--- config.mk ---
export PLATFORM = ihp-sg13g2
export DESIGN_NAME = seq_divider
export DESIGN_NICKNAME = d
export VERILOG_FILES = /design/src/rtl/div_pkg.sv /design/src/rtl/div_step.sv /design/src/rtl/seq_divider.sv
export SDC_FILE = /design/constraint.sdc
export NUM_CORES = 1
export LEC_CHECK = 0
export ABC_AREA = 1
export BUFFER_PORTS_ARGS = -buffer_cell sg13g2_buf_4
export CORE_UTILIZATION = 64
export CTS_CLUSTER_DIAMETER = 80
export DETAILED_ROUTE_END_ITERATION = 8
export GPL_TIMING_DRIVEN = 1
export PLACE_DENSITY_LB_ADDON = 0.05
export REMOVE_ABC_BUFFERS = 1
export SYNTH_ARGS = -nofsm -noshare
export SYNTH_HDL_FRONTEND = slang
export SYNTH_SLANG_ARGS = --single-unit
--- constraint.sdc ---
create_clock -name clk -period 7.53 [get_ports clk]
set_input_delay 0.3765 -clock clk [delete_from_list [all_inputs] [get_ports clk]]
set_output_delay 0.3765 -clock clk [all_outputs]
set_load 0.02 [all_outputs]
--- src/rtl/div_pkg.sv ---
// Shared definitions for the sequential divider: FSM state encoding,
// default operand width and iteration counter width.
package div_pkg;

    typedef enum logic [1:0] {
        IDLE = 2'd0,
        CALC = 2'd1,
        FIX  = 2'd2
    } div_state_t;

    localparam int DIV_W     = 32;
    localparam int DIV_CNT_W = $clog2(DIV_W);

endpackage

--- src/rtl/div_step.sv ---
// One restoring-division iteration: shift {rem, quo} left by one, try to
// subtract the divisor, keep the difference and set the quotient bit when
// it does not go negative.
module div_step
    import div_pkg::*;
#(
    parameter int WIDTH = DIV_W
) (
    input  logic [WIDTH:0]   rem,
    input  logic [WIDTH-1:0] quo,
    input  logic [WIDTH-1:0] divisor,
    output logic [WIDTH:0]   rem_next,
    output logic [WIDTH-1:0] quo_next
);

    logic        [WIDTH+1:0] shifted;
    logic signed [WIDTH+1:0] trial;

    // Shift-and-subtract; the extra top bit of trial acts as the sign.
    always_comb begin
        shifted = {rem, quo[WIDTH-1]};
        trial   = $signed(shifted - {2'b00, divisor});
        if (!trial[WIDTH+1]) begin
            rem_next = trial[WIDTH:0];
            quo_next = {quo[WIDTH-2:0], 1'b1};
        end else begin
            rem_next = shifted[WIDTH:0];
            quo_next = {quo[WIDTH-2:0], 1'b0};
        end
    end

endmodule

--- src/rtl/seq_divider.sv ---
// Multicycle signed restoring divider feeding the Lo/Hi registers.
// Optional macro SEQ_DIV_UNSIGNED_EN adds the is_unsigned input (divu).
module seq_divider
    import div_pkg::*;
#(
    parameter int WIDTH = DIV_W
) (
    input  logic             clk,
    input  logic             reset,
    input  logic             start,
    input  logic [WIDTH-1:0] dividend,
    input  logic [WIDTH-1:0] divisor,
`ifdef SEQ_DIV_UNSIGNED_EN
    input  logic             is_unsigned,
`endif
    output logic             busy,
    output logic             done,
    output logic             div_zero,
    output logic [WIDTH-1:0] quotient,
    output logic [WIDTH-1:0] remainder
);

    localparam int CNT_W = $clog2(WIDTH);

    div_state_t       state, state_next;
    logic [CNT_W-1:0] cnt;
    logic [WIDTH:0]   rem;
    logic [WIDTH-1:0] quo;
    logic [WIDTH-1:0] dvsr;
    logic             q_neg;
    logic             r_neg;
    logic [WIDTH:0]   rem_step;
    logic [WIDTH-1:0] quo_step;
    logic             div_unsigned;
    logic             accept;
    logic             zero_req;
    logic             last_iter;

`ifdef SEQ_DIV_UNSIGNED_EN
    assign div_unsigned = is_unsigned;
`else
    assign div_unsigned = 1'b0;
`endif

    assign accept    = (state == IDLE) && start && (divisor != '0);
    assign zero_req  = (state == IDLE) && start && (divisor == '0);
    assign last_iter = (cnt == CNT_W'(WIDTH - 1));

    // Magnitude of an operand; -2^(WIDTH-1) maps onto itself read as unsigned.
    function automatic logic [WIDTH-1:0] magnitude(input logic [WIDTH-1:0] x,
                                                   input logic             uns);
        return (uns || !x[WIDTH-1]) ? x : (~x + 1'b1);
    endfunction

    // Two's-complement negate when the latched sign says so.
    function automatic logic [WIDTH-1:0] apply_sign(input logic [WIDTH-1:0] x,
                                                    input logic             neg);
        return neg ? (~x + 1'b1) : x;
    endfunction

    div_step #(.WIDTH(WIDTH)) u_step (
        .rem      (rem),
        .quo      (quo),
        .divisor  (dvsr),
        .rem_next (rem_step),
        .quo_next (quo_step)
    );

    // State register.
    always_ff @(posedge clk or posedge reset) begin
        if (reset) state <= IDLE;
        else       state <= state_next;
    end

    // Next-state logic: zero divisors are answered without leaving IDLE.
    always_comb begin
        state_next = state;
        case (state)
            IDLE:    if (accept)    state_next = CALC;
            CALC:    if (last_iter) state_next = FIX;
            FIX:                    state_next = IDLE;
            default:                state_next = IDLE;
        endcase
    end

    // Output decode: busy covers the iterations and the sign fix cycle.
    always_comb begin
        busy = (state == CALC) || (state == FIX);
    end

    // Datapath: operand capture, iteration, sign fixup and result registers.
    always_ff @(posedge clk or posedge reset) begin
        if (reset) begin
            cnt       <= '0;
            rem       <= '0;
            quo       <= '0;
            dvsr      <= '0;
            q_neg     <= 1'b0;
            r_neg     <= 1'b0;
            done      <= 1'b0;
            div_zero  <= 1'b0;
            quotient  <= '0;
            remainder <= '0;
        end else begin
            done     <= 1'b0;
            div_zero <= 1'b0;
            case (state)
                IDLE: begin
                    if (accept) begin
                        quo   <= magnitude(dividend, div_unsigned);
                        dvsr  <= magnitude(divisor, div_unsigned);
                        rem   <= '0;
                        cnt   <= '0;
                        q_neg <= !div_unsigned && (dividend[WIDTH-1] ^ divisor[WIDTH-1]);
                        r_neg <= !div_unsigned && dividend[WIDTH-1];
                    end else if (zero_req) begin
                        done     <= 1'b1;
                        div_zero <= 1'b1;
                    end
                end
                CALC: begin
                    rem <= rem_step;
                    quo <= quo_step;
                    cnt <= cnt + CNT_W'(1);
                end
                FIX: begin
                    quotient  <= apply_sign(quo, q_neg);
                    remainder <= apply_sign(rem[WIDTH-1:0], r_neg);
                    done      <= 1'b1;
                end
                default: ;
            endcase
        end
    end

endmodule

Word-level counts from Yosys, hierarchy flattened:

Cells that the tools add are included.

* register bits: 172
* output and inout port bits: 67

* $add $sub $neg: 6
* equality and inequality tests: 5
* muxes and demuxes: 19
* bitwise gates (word level): 5
* reduce and logical (&&, ||, !) cells: 11

Operator list (number)
* 2-to-1 mux 32 bit: 5
* adder 32 x 1 -> 32 bit (second input constant): 4
* inverter 32 bit: 4
* 2-to-1 mux 33 bit: 2
* one-hot mux 33 bit (2 select lines): 1
* one-hot mux 32 bit (2 select lines): 1
* subtractor 34 x 32 -> 34 bit: 1
* logical NOT 32 bit: 1
* nonzero test 32 bit: 1
* one-hot mux 5 bit (2 select lines): 1
* AND reduction 2 bit: 3
* adder 5 x 1 -> 5 bit (second input constant): 1
* == test 5 bit (second input constant): 1
* 2-to-1 mux 5 bit: 1
* 2-to-1 mux 1 bit: 4
* 2-to-1 mux 2 bit: 2
* inequality test 2 bit (second input constant): 2
* one-hot mux 2 bit (2 select lines): 1
* logical AND 1 bit: 3
* == test 2 x 1 -> 1 bit (second input constant): 1
* == test 2 bit (second input constant): 1
* logical NOT 2 bit: 1
* one-hot mux 1 bit (2 select lines): 1
* nonzero test 2 bit: 1
* 2 further kinds: 2

Logic depth before layout (Yosys ltp):

* word-level depth: 6
* gate-level depth with buffers: 40

Modules after synthesis:

Synthesis repeated with hierarchy kept, for this count alone.

* cell total of the unflattened synthesis: 1614
* area total of the unflattened synthesis: 21175.1 um2

By module, submodules not included
* seq_divider: times used 1, cells each 1200, area each 17381.7 um2
* div_step: times used 1, cells each 414, area each 3793.4 um2

Worst setup path after synthesis:

No wires, ideal clock.

* path type: input to register
* start: input port divisor[1]
* end: register rem[2]
* library setup time: 127 ps
* data arrival time: 3013 ps
* path slack: 4390 ps
* stages: 39
* path buffers: 3
* path through: inv_4 nand3b_1 or2_1 nor3_2 nand2b_2 or2_1 or2_1 nor2_2 inv_2 nor3_2 nand2b_2 nor2_2 inv_1 nor2_2 inv_2 nor3_2 nand2b_2 nor2_2 [3 not listed] nor2_2 nand2b_2 nor2_2 inv_1 nor2_2 nand2b_2 nor2_2 nand2b_2 nor2_2 nand3_1 nand2_2 inv_4 o21ai_1 buf_4 inv_4 buf_8 buf_8 o21ai_1

RTL lines
* start: declaration: RTL line seq_divider.sv:12 `input logic [WIDTH-1:0] divisor,`
* end signal: assignment: RTL line seq_divider.sv:122 `rem <= rem_step;`
* end: declaration: RTL line seq_divider.sv:27 `logic [WIDTH:0] rem;`

Final worst setup path:

* start: register quo[31]
* end: register rem[13]

* longest elaborated chain between the ends: 3

RTL lines
* start: declaration: RTL line seq_divider.sv:28 `logic [WIDTH-1:0] quo;`
* start signal: assignment: RTL line seq_divider.sv:110 `quo <= magnitude(dividend, div_unsigned);`
* start signal: assignment: RTL line seq_divider.sv:123 `quo <= quo_step;`
* subtractor 34 x 32 -> 34 bit: RTL line div_step.sv:22 `trial = $signed(shifted - {2'b00, divisor});`
* 2-to-1 mux 33 bit: RTL line div_step.sv:23 `if (!trial[WIDTH+1]) begin`
* one-hot mux 33 bit (2 select lines): RTL line seq_divider.sv:107 `case (state)`

No other way between the ends.
A chain may end at the register's enable or synchronous reset.

==> impl_metrics.sql <==
INSERT INTO impl_metrics (metric_group, metric, value, unit) VALUES
('global_routing', 'initial_antenna_violation_count', '0', ''),
('timing', 'fanout_violations', '1', ''),
('die', 'fp.dieH', '208', 'um'),
('synth', 'combinational_family_with_the_most_area_after_synthesis', 'simple AND/OR/NAND/NOR gates', ''),
('global_routing', 'globalRouteTotalUtil', '11.6', '%'),
('clock_network', 'cts.hold.buffers_added', '0', ''),
('detailed_routing', 'dr.max_layer_used', 'Metal5', ''),
('synth', 'yosysSeqAreaShare', '43.9', '%'),
('status', 'outcome', 'finished with violations', ''),
('setup_path', 'startpoint_type', 'flip-flop', ''),
('clock_network', 'clock_sinks', '172', ''),
('timing', 'final_min_period_over_clock_period', '49.8', '%'),
('global_routing', 'global_route_wire_length_before_repair', '59600', 'um'),
('final_layout', 'final_layout_size_suffix_gt1_share', '13.9', '%'),
('clock_network', 'clock-root-buffer', 'sg13g2_buf_8', ''),
('power', 'power.leakage', '0.569', 'uW'),
('setup_path', 'critical_path_class', 'reg -> reg', ''),
('timing', 'final_max_slew_viols', '0', ''),
('die', 'placeableCoreArea', '0.0294', 'mm2'),
('clock_network', 'post_cts.repair.setup_buffers', '0', ''),
('detailed_routing', 'remaining_design_rule_violation_count', '0', ''),
('synth', 'netlist-cell-type-count', '32', ''),
('die', 'num_rows', '45', ''),
('power', 'peakVddDrop', '7.04', 'mV'),
('detailed_routing', 'post_drt_wl_per_cell', '23.1', 'um'),
('synth', 'synth-simple-area-share', '25.3', '%'),
('synth', 'synth-seq-cells', '172', ''),
('power', 'powerDensity', '218', 'mW/mm2'),
('global_routing', 'first_global_vias', '9561', ''),
('timing', 'skew', '0.00456', 'ns'),
('timing', 'max_freq', '267', 'MHz'),
('placement', 'dp_hpwl', '29100', 'um'),
('timing', 'fin_setup_tns', '0', 'ns'),
('detailed_routing', 'ant_nets', '0', ''),
('detailed_routing', 'dr_total_vias', '9523', ''),
('setup_path', 'setup.worst_path.end_class', 'flip-flop', ''),
('die', 'fp.dieW', '208', 'um'),
('synth', 'syn_area', '0.0192', 'mm2'),
('synth', 'synth-xor-area-share', '10.8', '%'),
('setup_path', 'worst_path_most_repeated_cell', 'sg13g2_nand2_1', ''),
('min_path', 'beginning_of_the_worst_hold_path', 'divisor[0]', ''),
('die', 'ios', '134', ''),
('final_layout', 'insertedDiodeCount', '0', ''),
('global_routing', 'grt_max_degree', '17', ''),
('detailed_routing', 'drt-initial-drc-count', '656', ''),
('detailed_routing', 'drt_pass1_iterations', '6', ''),
('clock_network', 'cts-buffers-inserted', '49', ''),
('run', 'cap_violations', '0', ''),
('final_layout', 'layout-area-overhead-vs-synth', '18.7', '%'),
('clock_network', 'tritoncts', 'built', ''),
('detailed_routing', 'route.final.wire_length', '37100', 'um'),
('clock_network', 'cts-htree-levels', '5', ''),
('setup_path', 'critical_path.slowest_cell', 'sg13g2_dfrbpq_1', ''),
('setup_path', 'critPathRequiredTime', '7.79', 'ns'),
('synth', 'syn-instance-count', '1376', ''),
('setup_path', 'path_max_fanout', '8', ''),
('power', 'design_power_total', '4970', 'uW'),
('setup_path', 'timing.critical_path.slowest_cell_delay', '0.24', 'ns'),
('clock_network', 'post_cts_resized', '0', ''),
('synth', 'post_synth_mux_area_share', '0.0945', '%'),
('final_layout', 'layout.nets', '1658', ''),
('timing', 'setup_repair_after_global_routing_missed_its_margin', 'false', ''),
('setup_path', 'worstPathArrival', '4.00', 'ns'),
('detailed_routing', 'detailroute.wirelength.metal4', '1450', 'um'),
('timing', 'final_period_minus_worst_setup_slack', '3.75', 'ns'),
('setup_path', 'setup.worst_path.start', 'quo[31]', ''),
('synth', 'postSynthAreaPerCell', '14.0', 'um2'),
('final_layout', 'layout.core_utilization', '77.6', '%'),
('min_path', 'hold_path_class', 'in -> reg', ''),
('timing', 'tightestPinTransition', '0.270', 'ns'),
('status', 'violated_checks', 'max-fanout violations', '');
## worst paths after layout
check | cells past startpoint | slack [ns] | endpoint
min | 3 | 0.19 | dvsr[0]
min in group asynchronous | 2 | 0.31 | quotient[22]
min reg2reg | 2 | 0.30 | cnt[1]
max reg2reg | 41 | 3.78 | rem[13]
max in group asynchronous | 6 | 6.15 | remainder[14]
max | 41 | 3.78 | rem[13]
## synthesized netlist by cell type
library cell / number / share of area, %
sg13g2_a21o_1: 2 / 0.13
sg13g2_a21oi_1: 111 / 5.2
sg13g2_a221oi_1: 30 / 2.3
sg13g2_a22oi_1: 11 / 0.62
sg13g2_and2_1: 1 / 0.047
sg13g2_buf_1: 50 / 1.9
sg13g2_buf_2: 11 / 0.52
sg13g2_buf_4: 4 / 0.30
sg13g2_buf_8: 5 / 0.61
sg13g2_dfrbpq_1: 172 / 44
sg13g2_inv_1: 122 / 3.5
sg13g2_inv_2: 4 / 0.15
sg13g2_inv_4: 4 / 0.23
sg13g2_mux2_1: 1 / 0.094
sg13g2_nand2_1: 248 / 9.4
sg13g2_nand2_2: 7 / 0.40
sg13g2_nand2b_1: 27 / 1.3
sg13g2_nand2b_2: 6 / 0.45
sg13g2_nand3_1: 66 / 3.1
sg13g2_nand3b_1: 1 / 0.066
sg13g2_nand4_1: 3 / 0.17
sg13g2_nor2_1: 197 / 7.4
sg13g2_nor2_2: 13 / 0.74
sg13g2_nor2b_1: 15 / 0.71
sg13g2_nor2b_2: 1 / 0.066
sg13g2_nor3_1: 11 / 0.52
sg13g2_nor3_2: 6 / 0.51
sg13g2_o21ai_1: 96 / 4.5
sg13g2_or2_1: 7 / 0.33
sg13g2_or3_1: 1 / 0.066
sg13g2_xnor2_1: 121 / 9.1
sg13g2_xor2_1: 22 / 1.7
## worst max-delay path: cells and delay by family (launching register included)
| kind | cells | cell delay (ns) |
|---|---|---|
| AO/OA/AOI/OAI | 2 | 0.16 |
| AND/OR/NAND/NOR | 36 | 2.80 |
| flip-flops | 1 | 0.24 |
| buffers and inverters | 3 | 0.44 |
## report_power, final
group | internal [uW] | switching (uW)
Sequential | 1840 | 209
Combinational | 820 | 1160
Clock | 635 | 302
Total | 3300 | 1670
## area by class of cell
cell class                      count  area [um2]
Multi-Input combinational cell   1004        9410
Clock buffer                       49        1500
Timing Repair Buffer              234        2660
Sequential cell                   172        8430
Fill cell                        1302        6590
Inverter                          130         737
Clock inverter                     12        65.3
## cell families (layout without fill, tap and decap cells)
group | count (synthesis) | after routing
flops | 172 | 172
simple gates | 610 | 610
xor+xnor | 143 | 143
buf+inv | 200 | 425
mux | 1 | 1
compound gates | 250 | 250
## cells in the final DEF, fill, tap and decap left out
cell type | synthesis | final
sg13g2_nand2_1 | 248 | 248
sg13g2_nor2_1 | 197 | 197
sg13g2_dfrbpq_1 | 172 | 172
sg13g2_inv_1 | 122 | 134
sg13g2_buf_4 | 4 | 133
sg13g2_xnor2_1 | 121 | 121
sg13g2_a21oi_1 | 111 | 111
sg13g2_buf_1 | 50 | 101
sg13g2_o21ai_1 | 96 | 96
sg13g2_nand3_1 | 66 | 66
sg13g2_buf_8 | 5 | 33
sg13g2_a221oi_1 | 30 | 30
sg13g2_nand2b_1 | 27 | 27
sg13g2_xor2_1 | 22 | 22
sg13g2_buf_16 | 0 | 16
sg13g2_nor2b_1 | 15 | 15
sg13g2_nor2_2 | 13 | 13
sg13g2_a22oi_1 | 11 | 11
sg13g2_nor3_1 | 11 | 11
sg13g2_or2_1 | 7 | 7
sg13g2_nand2_2 | 7 | 7
sg13g2_nor3_2 | 6 | 6
sg13g2_nand2b_2 | 6 | 6
sg13g2_inv_4 | 4 | 4
sg13g2_inv_2 | 4 | 4
sg13g2_nand4_1 | 3 | 3
sg13g2_a21o_1 | 2 | 2
sg13g2_nand3b_1 | 1 | 1
sg13g2_mux2_1 | 1 | 1
sg13g2_or3_1 | 1 | 1
sg13g2_nor2b_2 | 1 | 1
sg13g2_and2_1 | 1 | 1
## metrics by stage
stage | hold WS (ns) | cell area [um2] | worst slack [ns] | instances
2_1_floorplan | 0.262 | 18600 | 2.86 | 1306
3_3_place_gp | 0.275 | 21200 | 3.65 | 1540
3_5_place_dp | 0.288 | 21200 | 3.47 | 1540
4_1_cts | 0.173 | 22800 | 3.84 | 1601
5_1_grt | 0.173 | 22800 | 3.36 | 1601
6_report | 0.190 | 22800 | 3.78 | 1601
## flip-flops by register name (all words and copies together), names as in the netlist
| register | count |
|---|---|
| cnt | 5 |
| div_zero | 1 |
| done | 1 |
| dvsr | 32 |
| q_neg | 1 |
| quo | 32 |
| quotient | 32 |
| r_neg | 1 |
| rem | 33 |
| remainder | 32 |
| state | 2 |
## layer usage
metal   vias up  GRT usage [%]
Metal1     5002              -
Metal2     4244           28.5
Metal3      270           18.7
Metal5        -              0
Metal4        7          0.225
No activity file was read; power rests on OpenSTA's default activity.
